==> config.mk <==
export PLATFORM = asap7
export DESIGN_NAME = sram_fifo_ctrl
export DESIGN_NICKNAME = d
export VERILOG_FILES = /design/src/rtl/sram_fifo_ctrl.sv
export SDC_FILE = /design/constraint.sdc
export NUM_CORES = 1
export LEC_CHECK = 0
export BUFFER_PORTS_ARGS = -buffer_cell BUFx2_ASAP7_75t_R
export CAP_MARGIN = 40
export CORE_ASPECT_RATIO = 0.6
export CORE_MARGIN = 2
export CORE_UTILIZATION = 57
export CORNER = TC
export CTS_CLUSTER_SIZE = 25
export DETAILED_ROUTE_END_ITERATION = 16
export PLACE_DENSITY = 0.82
export SKIP_CTS_REPAIR_TIMING = 1
export SYNTH_ARGS = -nofsm -noshare
export SYNTH_HDL_FRONTEND = slang
export SYNTH_SLANG_ARGS = --single-unit
export TNS_END_PERCENT = 30
==> constraint.sdc <==
# times in ps, capacitances in fF
create_clock -name clk -period 650 [get_ports clk]
set_clock_uncertainty 20 [all_clocks]
set_input_delay 32.5 -clock clk [delete_from_list [all_inputs] [get_ports clk]]
set_output_delay 32.5 -clock clk [all_outputs]
set_load 1 [all_outputs]
==> src/rtl/sram_fifo_ctrl.sv <==
// Streaming FIFO controller for a 1W1R SRAM macro (port 0 write, port 1 read).
// A 2-entry registered output buffer hides the one-cycle read latency of the macro.
module sram_fifo_ctrl #(
  parameter int DATA_WIDTH = 16,
  parameter int ADDR_WIDTH = 9,
  parameter int OBUF_DEPTH = 2
) (
  input  logic                  clk,
  input  logic                  rst,
  input  logic                  in_valid,
  output logic                  in_ready,
  input  logic [DATA_WIDTH-1:0] in_data,
  output logic                  out_valid,
  input  logic                  out_ready,
  output logic [DATA_WIDTH-1:0] out_data,
  output logic [ADDR_WIDTH+1:0] level,
  output logic                  sram_csb0,
  output logic [ADDR_WIDTH-1:0] sram_addr0,
  output logic [DATA_WIDTH-1:0] sram_din0,
  output logic                  sram_csb1,
  output logic [ADDR_WIDTH-1:0] sram_addr1,
  input  logic [DATA_WIDTH-1:0] sram_dout1
);

  // Handshakes: a transfer happens on a posedge where valid && ready are both high;
  // valid never depends on ready, and in_ready/out_valid depend only on registered state and rst.

  localparam logic [ADDR_WIDTH:0] FULL_CNT = {1'b1, {ADDR_WIDTH{1'b0}}};

  logic [ADDR_WIDTH:0]   wr_ptr, rd_ptr, wr_d, rd_d, used;
  logic                  inflight;
  logic [1:0]            obuf_cnt, cnt_d;
  logic [DATA_WIDTH-1:0] obuf0, obuf1, obuf0_d, obuf1_d;
  logic [2:0]            occ_after_pop;
  logic [ADDR_WIDTH+1:0] level_d;
  logic                  push, pop, rd_issue;

  assign used      = wr_ptr - rd_ptr;
  assign in_ready  = !rst && (used != FULL_CNT);
  assign push      = in_valid && in_ready;
  assign out_valid = (obuf_cnt != 2'd0);
  assign out_data  = obuf0;
  assign pop       = out_valid && out_ready;

  // Words already committed to the buffer or in flight, after this cycle's pop.
  assign occ_after_pop = {1'b0, obuf_cnt} + {2'b00, inflight} - {2'b00, pop};
  // wr_ptr only advances at the write edge, so rd_ptr != wr_ptr never selects a word being written now.
  assign rd_issue      = !rst && (rd_ptr != wr_ptr) && (occ_after_pop < 3'(OBUF_DEPTH));

  assign sram_csb0  = !push;
  assign sram_addr0 = wr_ptr[ADDR_WIDTH-1:0];
  assign sram_din0  = in_data;
  assign sram_csb1  = !rd_issue;
  assign sram_addr1 = rd_ptr[ADDR_WIDTH-1:0];

  assign wr_d = wr_ptr + {{ADDR_WIDTH{1'b0}}, push};
  assign rd_d = rd_ptr + {{ADDR_WIDTH{1'b0}}, rd_issue};

  // Pop shifts the buffer first; a capture then lands in the first free slot.
  always_comb begin
    obuf0_d = obuf0;
    obuf1_d = obuf1;
    cnt_d   = obuf_cnt - {1'b0, pop};
    if (pop) obuf0_d = obuf1;
    if (inflight) begin
      if (cnt_d == 2'd0) obuf0_d = sram_dout1;
      else               obuf1_d = sram_dout1;
      cnt_d = cnt_d + 2'd1;
    end
  end

  assign level_d = {1'b0, wr_d - rd_d}
                 + {{(ADDR_WIDTH+1){1'b0}}, rd_issue}
                 + {{ADDR_WIDTH{1'b0}}, cnt_d};

  always_ff @(posedge clk) begin
    if (rst) begin
      wr_ptr   <= '0;
      rd_ptr   <= '0;
      inflight <= 1'b0;
      obuf_cnt <= 2'd0;
      obuf0    <= '0;
      obuf1    <= '0;
      level    <= '0;
    end else begin
      wr_ptr   <= wr_d;
      rd_ptr   <= rd_d;
      inflight <= rd_issue;
      obuf_cnt <= cnt_d;
      obuf0    <= obuf0_d;
      obuf1    <= obuf1_d;
      level    <= level_d;
    end
  end

endmodule
Word level (Yosys, flattened, before mapping)
Cells that the tools add are included.
{"block": "totals", "reg_bits": 66, "input_bits": 36, "elab_cells": 36}
{"block": "classes", "addsub": 10, "order_cmp": 1, "n_eq_ne": 2, "mux": 4, "n_bitwise": 1, "reduce_logical": 11}
{"cell": "16-bit two-way mux", "count": 3}
{"cell": "10-bit by 1-bit adder with 10-bit output", "count": 2}
{"cell": "10-bit subtractor", "count": 2}
{"cell": "10-bit by 1-bit adder with 11-bit output", "count": 1}
{"cell": "11-bit by 2-bit adder with 11-bit output", "count": 1}
{"cell": "10-bit != test", "count": 1}
{"cell": "10-bit != test (second input constant)", "count": 1}
{"cell": "1-bit logical AND", "count": 5}
{"cell": "2-bit by 1-bit adder with 3-bit output", "count": 1}
{"cell": "1-bit zero test", "count": 3}
{"cell": "3-bit by 2-bit < comparator with 1-bit output (second input constant)", "count": 1}
{"cell": "3-bit by 1-bit subtractor with 3-bit output", "count": 1}
{"cell": "2-bit by 1-bit adder with 2-bit output (second input constant)", "count": 1}
{"cell": "2-bit zero test", "count": 1}
{"cell": "2-bit two-way mux", "count": 1}
{"cell": "2-bit AND reduction", "count": 1}
{"cell": "2-bit nonzero test", "count": 1}
{"cell": "2-bit by 1-bit subtractor with 2-bit output", "count": 1}
{"cell": "1-bit NOT", "count": 1}

Logic depth before layout (Yosys ltp)
Gate-level depths: netlist of run 1.
{"block": "depth", "word_depth": 9, "ltp_mapped": 20}

Least setup slack after synthesis of run 1
No wires, ideal clock.
{"block": "synth_timing", "kind": "flip-flop to flip-flop", "startpoint": "register wr_ptr[6]", "endpoint": "register level[9]", "setup_time_ps": 20.2, "t_arrival_ps": 583.5, "t_required_ps": 609.8, "setup_slack_ps": 26.3, "stages_incl_launch_ff": 20, "path_buffers": 1, "synth_period_minus_slack_ps": 623.7, "path_cell_list": "DFFHQNx1 -> BUFx2 -> NAND2x1 -> AO222x2 -> AND3x1 -> AOI21x1 -> AO21x2 -> INVx3 -> NAND2x1 -> XNOR2x2 -> NAND2x1 -> FAx1 -> XNOR2x2 -> XNOR2x2 -> OR2x2 -> AO211x2 -> AO211x2 -> OR3x2 -> OAI21x1 -> AND3x2"}
{"block": "synth_between", "elab_chain_len": 8, "word_cells_on_any_way": 12}
{"element": "from (decl)", "line_no": "30", "source": "logic [ADDR_WIDTH:0] wr_ptr, rd_ptr, wr_d, rd_d, used;"}
{"element": "from (signal assigned)", "line_no": "86", "source": "wr_ptr <= wr_d;"}
{"element": "10-bit subtractor", "line_no": "38", "source": "assign used = wr_ptr - rd_ptr;"}
{"element": "10-bit != test", "line_no": "39", "source": "assign in_ready = !rst && (used != FULL_CNT);"}
{"element": "1-bit logical AND", "line_no": "39"}
{"element": "named net in_ready", "line_no": "11", "source": "output logic in_ready,"}
{"element": "1-bit logical AND", "line_no": "40", "source": "assign push = in_valid && in_ready;"}
{"element": "10-bit by 1-bit adder with 10-bit output", "line_no": "56", "source": "assign wr_d = wr_ptr + {{ADDR_WIDTH{1'b0}}, push};"}
{"element": "10-bit subtractor", "line_no": "72", "source": "assign level_d = {1'b0, wr_d - rd_d}"}
{"element": "10-bit by 1-bit adder with 11-bit output", "line_no": "73", "source": "+ {{(ADDR_WIDTH+1){1'b0}}, rd_issue}"}
{"element": "11-bit by 2-bit adder with 11-bit output", "line_no": "74", "source": "+ {{ADDR_WIDTH{1'b0}}, cnt_d};"}
{"element": "to (signal assigned)", "line_no": "92", "source": "level <= level_d;"}
{"element": "to (decl)", "line_no": "16", "source": "output logic [ADDR_WIDTH+1:0] level,"}
The timed path passes the listed nets, and every way through them passes these cells.
A chain may end at the register's enable or synchronous reset.

Worst setup path in the final report of run 1
{"block": "layout_timing", "startpoint": "register wr_ptr[6]", "endpoint": "register level[9]"}
{"block": "layout_between", "elab_chain_len": 8, "word_cells_on_any_way": 12}
{"element": "10-bit subtractor", "line_no": "38"}
{"element": "10-bit != test", "line_no": "39"}
{"element": "1-bit logical AND", "line_no": "39"}
{"element": "1-bit logical AND", "line_no": "40"}
{"element": "10-bit by 1-bit adder with 10-bit output", "line_no": "56"}
{"element": "10-bit subtractor", "line_no": "72"}
{"element": "10-bit by 1-bit adder with 11-bit output *", "line_no": "73"}
{"element": "11-bit by 2-bit adder with 11-bit output *", "line_no": "74"}
Every way passes the cells marked *; elsewhere a longest branch is shown, timed or not.

==> out/qor.txt, run 1 <==
Element type at the critical path end: flip-flop
Flops & latches, synth: 66
Vias in the first global route: 4523
CTS tree: done
CTS root buf: BUFx4
Status: finished, final reports clean
Hold EP: out_data[3]
Seq/Total Area, Yosys: 0.273
Clk Latency, worst-skew pair: 63 ps
Worst min path class: in2reg
Psw: 94.4 uW
Reg power frac: 0.431
DRC violations left: 0
Most common cell after layout, fill and taps aside: BUFx2
Antenna Nets Post-Route: 0
Worst EP arrival: 660 ps
Wire per inst: 2.12 um
Initial Util: 0.591
# clock sinks: 66
Combinational share of power: 0.285
Total CTS buffers: 9
Dpl hpwl: 1130 um
Most frequent cells in the layout: BUFx2 (101), DFFHQNx1 (64), INVx1 (55)
Total track usage: 0.0748
Cell taking the most area after synthesis: DFFHQNx1
Synth cell types: 44
Max VDD drop: 1510 uV
Htree depth: 3
Syn_nets: 605
Fin. Hold Viols: 0
Share of the synthesized area in the top cell type: 0.273
Setup CP Type: reg2reg
Final Slew Violations: 0
P_int: 231 uW
CTS clock-pin slew for the worst setup and hold paths: 24 ps
Synth top area cells: DFFHQNx1 (27%), XNOR2x2 (8.9%), BUFx2 (6.1%)
FMAX: 1.59 GHz
Mapped cell area: 70.5 sq um
Port Buffers: 68
Power density over the cells: 4190 nW/um^2
Fin area: 77.7 sq um
Detailed-router iteration count before antenna repair: 4
WL M4: 186 um
Via Count: 5102
Average cell area after synthesis: 0.125 sq um
Io pins: 101
Clk pwr share: 0.284
M3 WL post-DR: 650 um
Critical Path Start Type: flip-flop
Critical R2R Capture: level[9]
Final period util: 0.969
Synth Instances: 566
Primary FF master, synth: DFFHQNx1
FFs w/ async S/R, synth: 0
Antenna cells: 0
Nets@finish: 666
Largest buffer count on any clock path: 2
Core Rows: 31
Crit path max fanout: 10
Final core utilization: 0.651
Die height: 12.6 um
Vias per cell: 7.35
Final setup fails: 0
P_leak: 0.0815 uW
Fin crit period: 630 ps
Core ar.: 119 sq um
Global-route wire length before repair: 2290 um
Final wirelength: 1470 um
MaxCap Viol Count: 0
Worst slew pin tran: 169 ps
R2R Setup Slk: 20 ps
Req. time, crit path: 681 ps
Routability cong.: 0.580
RR Startpoint: wr_ptr[6]
Initial DRC count: 158
Setup TNS: 0 ps
Sw Ratio: 0.290
Min-Delay Path Depth: 4
Chip Width: 18.4 um
Synth Warn #: 1
Placed Cells incl. Taps: 642
Syn-to-layout area delta: 10.2%
Largest net degree at the start of global routing: 58
Fin cells: 694
Worst r2r path cells: 19
M2 Routed Length: 586 um
Grt ovf: 0
Die area: 232 sq um
Rel. slew slack: 0.471
Layout cell share with drive strength beyond 1: 0.492
Critical hold path startpoint: sram_dout1[3]
Cell Area, Placed: 73.1 sq um
## per-stage QoR
stage / setup slack [ps] / hold slack, ps / total power (uW)
finish: 20.4 / 3.07 / 325
global route: -0.930 / 0.252 / 336
CTS: 4.65 / -21.3 / 322
detailed placement: 2.66 / 45.0 / 234
global placement: 15.9 / 45.0 / 233
floorplan: 26.3 / 31.9 / 220
## per-layer routing
metal / GRT usage / vias to the layer above / part of all wire
M1: - / 2001 / -
M2: 0.180 / 2684 / 0.40
M3: 0.132 / 336 / 0.44
M4: 0.0328 / 81 / 0.13
M5: 0.0210 / 0 / 0.035
M6: 0 / 0 / 0
M7: 0 / - / 0
## layout make-up
cell class | count | area [sq um]
Clock inverter | 2 | 0.175
Timing Repair Buffer | 118 | 8.85
Fill cell | 625 | 41.7
Clock buffer | 14 | 1.68
Multi-Input combinational cell | 372 | 43.2
Inverter | 60 | 2.71
Sequential cell | 66 | 19.3
Tap cell | 62 | 1.81
## worst max-delay path by stage
stage | from | end | depth (start not counted)
floorplan | wr_ptr[6] | level[9] | 19
global placement | rd_ptr[0] | level[9] | 18
CTS | rd_ptr[0] | level[9] | 18
detailed placement | rd_ptr[0] | level[9] | 18
finish | wr_ptr[6] | level[9] | 19
global route | wr_ptr[6] | level[9] | 18
## logic make-up (layout without fill, tap and decap cells)
logic type,count (synthesis),in the layout,synth area share
DFF,66,66,0.273
and+or+nand+nor,193,193,0.252
adders and majority gates,9,9,0.0199
AOI/OAI and AO/OA,114,114,0.212
buffers and inverters,128,194,0.115
xor gates and xnor gates,56,56,0.128
## state kept, by name, indices dropped and copies added (netlist names)
signal    cells
obuf_cnt      2
inflight      1
rd_ptr       10
obuf1        16
wr_ptr       10
out_data     16
level        11
## cells in the mapped netlist, types with 9 or more instances
cell type   n
AND3x1     28
XNOR2x2    39
BUFx2      59
OR2x2      10
AO21x1     30
NAND2x1    36
AND2x2     49
XOR2x2     15
DFFHQNx1   66
OR4x1       9
NOR2x1     19
AOI211x1   22
OR3x1      17
INVx1      55
OA211x2    25
OA21x2      9
## power by group through the flow
stage | combinational (uW) | sequential (uW) | clock, uW
2_1_floorplan | 75.9 | 144 | 0
3_3_place_gp | 87.9 | 145 | 0
3_5_place_dp | 88.9 | 145 | 0
4_1_cts | 89.2 | 140 | 93.2
5_1_grt | 97.9 | 140 | 97.2
6_report | 92.6 | 140 | 92.4
## critical path: stages, from the launching register on
cell,delay [ps]
DFFHQNx1,69
BUFx3,36
NAND2x1,12
AO222x2,41
AND3x1,19
AOI21x1,21
AO21x2,31
INVx3,15
NAND2x1,19
XNOR2x2,44
NAND2x1,18
FAx1,27
XNOR2x2,35
XNOR2x2,36
OR2x2,28
AO211x2,30
AO211x2,31
OR3x2,38
OAI21x1,13
AND3x2,30
Note: power is estimated with default switching activity, not from simulation.
==> run 2: changes to the inputs <==
CORE_UTILIZATION = 25   (was 57)
PLACE_DENSITY = default   (was 0.82)
==> run 2 against run 1 <==
Net effect:
- maximum frequency grew 1.4%
- register-to-register slack improved by 9 ps
- sequential power barely moved
==> out/qor.txt, run 2 (synthesis results as in run 1) <==
RSZ-0062 raised after global routing: false
DRC violations left: 0 (unchanged)
Die area: 437 sq um (+89%)
Combinational share of power: 0.262 (-0.023)
Status: finished, final reports clean
Syn-to-layout area delta: 10.7%
CTS tree: done
Worst hold slack: 5.75 ps (+2.68 ps)
Antenna Nets Post-Route: 0 (unchanged)
Most common cell after layout, fill and taps aside: BUFx2
Largest net degree at the start of global routing: 52 (-10%)
Critical hold path startpoint: rst
Worst r2r path cells: 19 (unchanged)
Setup CP Type: reg2reg
Final wirelength: 1580 um (+6.9%)
RR Startpoint: rd_ptr[6]
Via Count: 4903 (-3.9%)
Core ar.: 274 sq um (+130%)
MaxCap Viol Count: 0 (unchanged)
Routability cong.: 0.558 (-3.9%)
Element type at the critical path end: flip-flop
P_leak: 0.0817 uW (+0.13%)
Antenna cells: 0 (unchanged)
Req. time, crit path: 673 ps (-8 ps)
Clk Latency, worst-skew pair: 55 ps (-9 ps)
Critical Path Source: rd_ptr[6]
CTS root buf: BUFx8
Die height: 17.0 um (+35%)
Final core utilization: 0.285 (-0.366)
Worst EP arrival: 643 ps (-17 ps)
Max VDD drop: 1380 uV (-9.1%)
# clock sinks: 66 (unchanged)
Port Buffers: 68 (unchanged)
R2R Setup Slk: 29 ps (+9 ps)
Initial Util: 0.257 (-0.334)
P_int: 252 uW (+9.3%)
Dpl hpwl: 1230 um (+9.0%)
Setup TNS: 0 ps (unchanged)
Fin crit period: 621 ps (-8.88 ps)
Crit path to: level[9]
Vias per cell: 6.92 (-5.9%)
Vias in the first global route: 4140 (-8.5%)
Final Slew Violations: 0 (unchanged)
Chip Width: 25.7 um (+40%)
Global-route wire length before repair: 2360 um (+2.9%)
Wire per inst: 2.22 um (+4.7%)
Detailed-router iteration count before antenna repair: 4 (unchanged)
Final period util: 0.955 (-0.0137)
Total CTS buffers: 9 (unchanged)
Fin. Hold Viols: 0 (unchanged)
Layout cell share with drive strength beyond 1: 0.473 (-0.0189)
Grt ovf: 0 (unchanged)
Critical R2R Capture: level[9]
Power density over the cells: 4470 nW/um^2 (+6.9%)
Fin area: 78.0 sq um (+0.51%)
CTS clock-pin slew for the worst setup and hold paths: 15 ps (-9 ps)
Cell Area, Placed: 74.4 sq um (+1.8%)
Reg power frac: 0.404 (-0.027)
Io pins: 101 (unchanged)
Initial DRC count: 98 (-38%)
Worst slew pin tran: 179 ps (+10.1 ps)
Rel. slew slack: 0.439 (-0.0316)
Htree depth: 3 (unchanged)
Core Rows: 47 (+52%)
Total track usage: 0.0437 (-0.0311)
FMAX: 1.61 GHz (+1.4%)
Final setup fails: 0 (unchanged)
Nets@finish: 650 (-2.4%)
Crit path max fanout: 8 (-2)
Most frequent cells in the layout: BUFx2 (85), DFFHQNx1 (66), INVx1 (55)
Largest buffer count on any clock path: 2 (unchanged)
Clk pwr share: 0.335 (+0.051)
Critical Path Start Type: flip-flop
Psw: 97.3 uW (+3.0%)
Worst min path class: in2reg
Sw Ratio: 0.279 (-0.0119)
==> run 2: worst max-delay path, cell delays in order, from the launching register on <==
cell      delay (ps)
DFFHQNx1          71
INVx1             30
NAND2x1           12
AO222x2           41
AND3x1            19
AOI21x1           21
AO21x2            31
INVx3             14
NAND2x1           17
XNOR2x2           43
NAND2x1           18
FAx1              27
XNOR2x2           35
XNOR2x2           36
OR2x2             28
AO211x2           29
AO211x2           31
OR3x2             38
OAI21x1           13
AND3x2            29
==> run 2: worst min path at each step <==
stage / to / depth (start not counted)
2_1_floorplan: obuf1[3] / 1
6_report: rd_ptr[4] / 2
4_1_cts: obuf1[2] / 2
5_1_grt: obuf1[2] / 3
3_5_place_dp: sram_din0[14] / 0
3_3_place_gp: sram_din0[14] / 0
==> run 2: power groups by stage <==
stage                     Clock [uW]  Combinational, uW  Sequential [uW]
after global routing             125               97.1              141
after CTS                        120               91.2              141
after floorplan                    0               75.9              144
after global placement             0               91.1              145
after detailed placement           0               90.9              145
final                            117               91.4              141
==> run 2: through the flow <==
step / setup WS (ps) / instances / total power (uW)
4_1_cts: 28.1 / 693 / 352
2_1_floorplan: 26.3 / 566 / 220
5_1_grt: 7.41 / 709 / 363
3_5_place_dp: 24.5 / 678 / 236
3_3_place_gp: 29.0 / 678 / 236
6_report: 29.3 / 709 / 349
==> run 2: layout make-up <==
| type | instances | area, sq um |
|---|---|---|
| clock buffers | 12 | 2.20 |
| clock inverters | 3 | 0.248 |
| fillers | 1205 | 196 |
| inverters | 60 | 2.71 |
| multi-input cells | 372 | 43.1 |
| flip-flops and latches | 66 | 19.2 |
| well taps | 94 | 2.74 |
| repair buffers | 102 | 7.76 |
==> run 2: metal layers <==
metal  wire length [um]  up-vias  part of all wire  track usage
M1                    -     1968                 -            -
M2                  768     2596              0.49        0.114
M3                  590      245              0.37       0.0647
M4                  153       80             0.097       0.0212
M5                   62       14             0.039       0.0148
M6                    1        0           0.00063     0.000962
M7                    0        -                 0            0
==> run 3: changes to the inputs <==
BUFFER_PORTS_ARGS = default   (was -buffer_cell BUFx2_ASAP7_75t_R)
DONT_BUFFER_PORTS = 1   (was default)
==> run 3 against run 2 <==
Net effect:
- register-to-register slack got worse by 5 ps
- non-clock buffer count fell by 23
- largest power group unchanged
- sequential power barely moved
- routed wire length rose by 2.5%
- clock power fell by 5%
- utilization fell by 0.61 points
- setup slack got worse by 4.6 ps
- flip-flop and latch count did not move
- via count rose by 0.51%
==> out/qor.txt, run 3 (synthesis results as in run 1) <==
Clk Latency, worst-skew pair: 56 ps (+2 ps)
Pre-CTS setup slack: 22.2 ps (-2.25 ps)
PnR worst setup slack: 24.8 ps (-4.57 ps)
Hold EP: obuf_cnt[1]
CTS tree: done
Max VDD drop: 1870 uV (+36%)
Min-Delay Path Depth: 3 (+1)
Wire per inst: 2.35 um (+5.8%)
Worst EP arrival: 648 ps (+5 ps)
Final Slew Violations: 0 (unchanged)
Die area: 437 sq um (unchanged)
Syn-to-layout area delta: 8.36%
Total CTS buffers: 9 (unchanged)
Worst r2r path cells: 18 (-1)
Critical R2R Capture: level[9]
CTS root buf: BUFx8
Grt ovf: 0 (unchanged)
Worst slew pin tran: 173 ps (-6.54 ps)
Port Buffers: 0 (-100%)
RR Startpoint: rd_ptr[5]
Critical Path Start Type: flip-flop
Fin crit period: 625 ps (+4.57 ps)
Vias per cell: 7.17 (+3.7%)
Die height: 17.0 um (unchanged)
Io pins: 101 (unchanged)
Detailed-router iteration count before antenna repair: 4 (unchanged)
Critical hold path startpoint: out_ready
# clock sinks: 66 (unchanged)
Area of the multi-input gates: 43.1 sq um (unchanged)
Vias in the first global route: 4100 (-0.97%)
Setup CP Type: reg2reg
Most common cell after layout, fill and taps aside: DFFHQNx1
DRC violations left: 0 (unchanged)
Fin area: 76.4 sq um (-2.1%)
Layout cell share with drive strength beyond 1: 0.454 (-0.0195)
Nets@finish: 627 (-3.5%)
Htree depth: 3 (unchanged)
Power density over the cells: 4410 nW/um^2 (-1.5%)
Dpl hpwl: 1240 um (+0.76%)
Core ar.: 274 sq um (unchanged)
Via Count: 4928 (+0.51%)
Initial DRC count: 111 (+13%)
Status: finished, final reports clean
CTS clock-pin slew for the worst setup and hold paths: 16 ps (about the same)
Global-route wire length before repair: 2380 um (+0.85%)
MaxCap Viol Count: 0 (unchanged)
Core Rows: 47 (unchanged)
Chip Width: 25.7 um (unchanged)
Final period util: 0.962 (+0.00703)
P_leak: 0.0794 uW (-2.8%)
Antenna cells: 0 (unchanged)
Filler cells: 1192 (-1.1%)
Initial Util: 0.257 (unchanged)
Final core utilization: 0.279 (-0.00612)
Largest net degree at the start of global routing: 51 (-1.9%)
Antenna Nets Post-Route: 0 (unchanged)
Cell Area, Placed: 70.2 sq um (-5.7%)
Crit path max fanout: 8 (unchanged)
Final setup fails: 0 (unchanged)
R2R Setup Slk: 25 ps (-5 ps)
Setup TNS: 0 ps (unchanged)
Worst min path class: in2reg
Power Total: 337 uW (-3.6%)
RSZ-0062 raised after global routing: false
Req. time, crit path: 673 ps (about the same)
Routability cong.: 0.553 (-0.88%)
Final wirelength: 1620 um (+2.5%)
Largest buffer count on any clock path: 2 (unchanged)
Rel. slew slack: 0.460 (+0.0204)
Element type at the critical path end: flip-flop
FMAX: 1.60 GHz (-0.73%)
Fin. Hold Viols: 0 (unchanged)
Total track usage: 0.0440 (+0.000360)
Most frequent cells in the layout: DFFHQNx1 (66), INVx1 (55), BUFx2 (54)
Register area: 19.2 sq um (unchanged)
run 3: changes by cell type in the layout (fill, tap and decap cells not counted), sizes merged:
cell / delta
BUF: -22
run 3: worst max-delay path, stage by stage, from the launching register on:
cell	delay [ps]
DFFHQNx1	74
AO22x1	35
AO222x2	42
AND3x1	19
AOI21x1	15
AO21x2	36
INVx3	20
NAND2x1	20
XNOR2x2	43
NAND2x1	17
FAx1	26
XNOR2x2	35
XNOR2x2	37
OR2x2	28
AO211x2	29
AO211x2	31
OR3x2	38
OAI21x1	13
AND3x2	30
run 3: final cells by class:
| type | instances | area share |
|---|---|---|
| multi-input cells | 372 | 0.565 |
| flip-flops and latches | 66 | 0.252 |
| repair buffers | 79 | 0.0811 |
| well taps | 94 | 0.0359 |
| inverters | 60 | 0.0355 |
| clock buffers | 13 | 0.0273 |
| clock inverters | 3 | 0.00325 |
run 3: worst max path at each step:
stage               from  endpoint
5_1_grt        wr_ptr[5]  level[9]
3_5_place_dp   wr_ptr[5]  level[9]
4_1_cts        wr_ptr[5]  level[9]
6_report       rd_ptr[5]  level[9]
3_3_place_gp   wr_ptr[5]  level[9]
2_1_floorplan  wr_ptr[6]  level[9]
run 3: per-stage QoR:
stage,cells,hold slack (ps)
final,687,7.84
after global routing,687,5.82
after CTS,634,-49.3
after detailed placement,618,13.9
after global placement,618,12.3
after floorplan,566,31.9
run 3: routing by layer:
metal | GRT usage | routed length, um | vias to the layer above
M3 | 0.0654 | 613 | 312
M5 | 0.0151 | 72 | 18
M2 | 0.109 | 711 | 2592
M1 | - | - | 1922
M6 | 0.000962 | 1 | 2
M4 | 0.0276 | 216 | 82
M7 | 0 | 0 | -
run 3: report_power, final:
part           internal [uW]  switching (uW)
clock network           62.5            48.1
logic                   43.1            42.1
registers                136            5.07
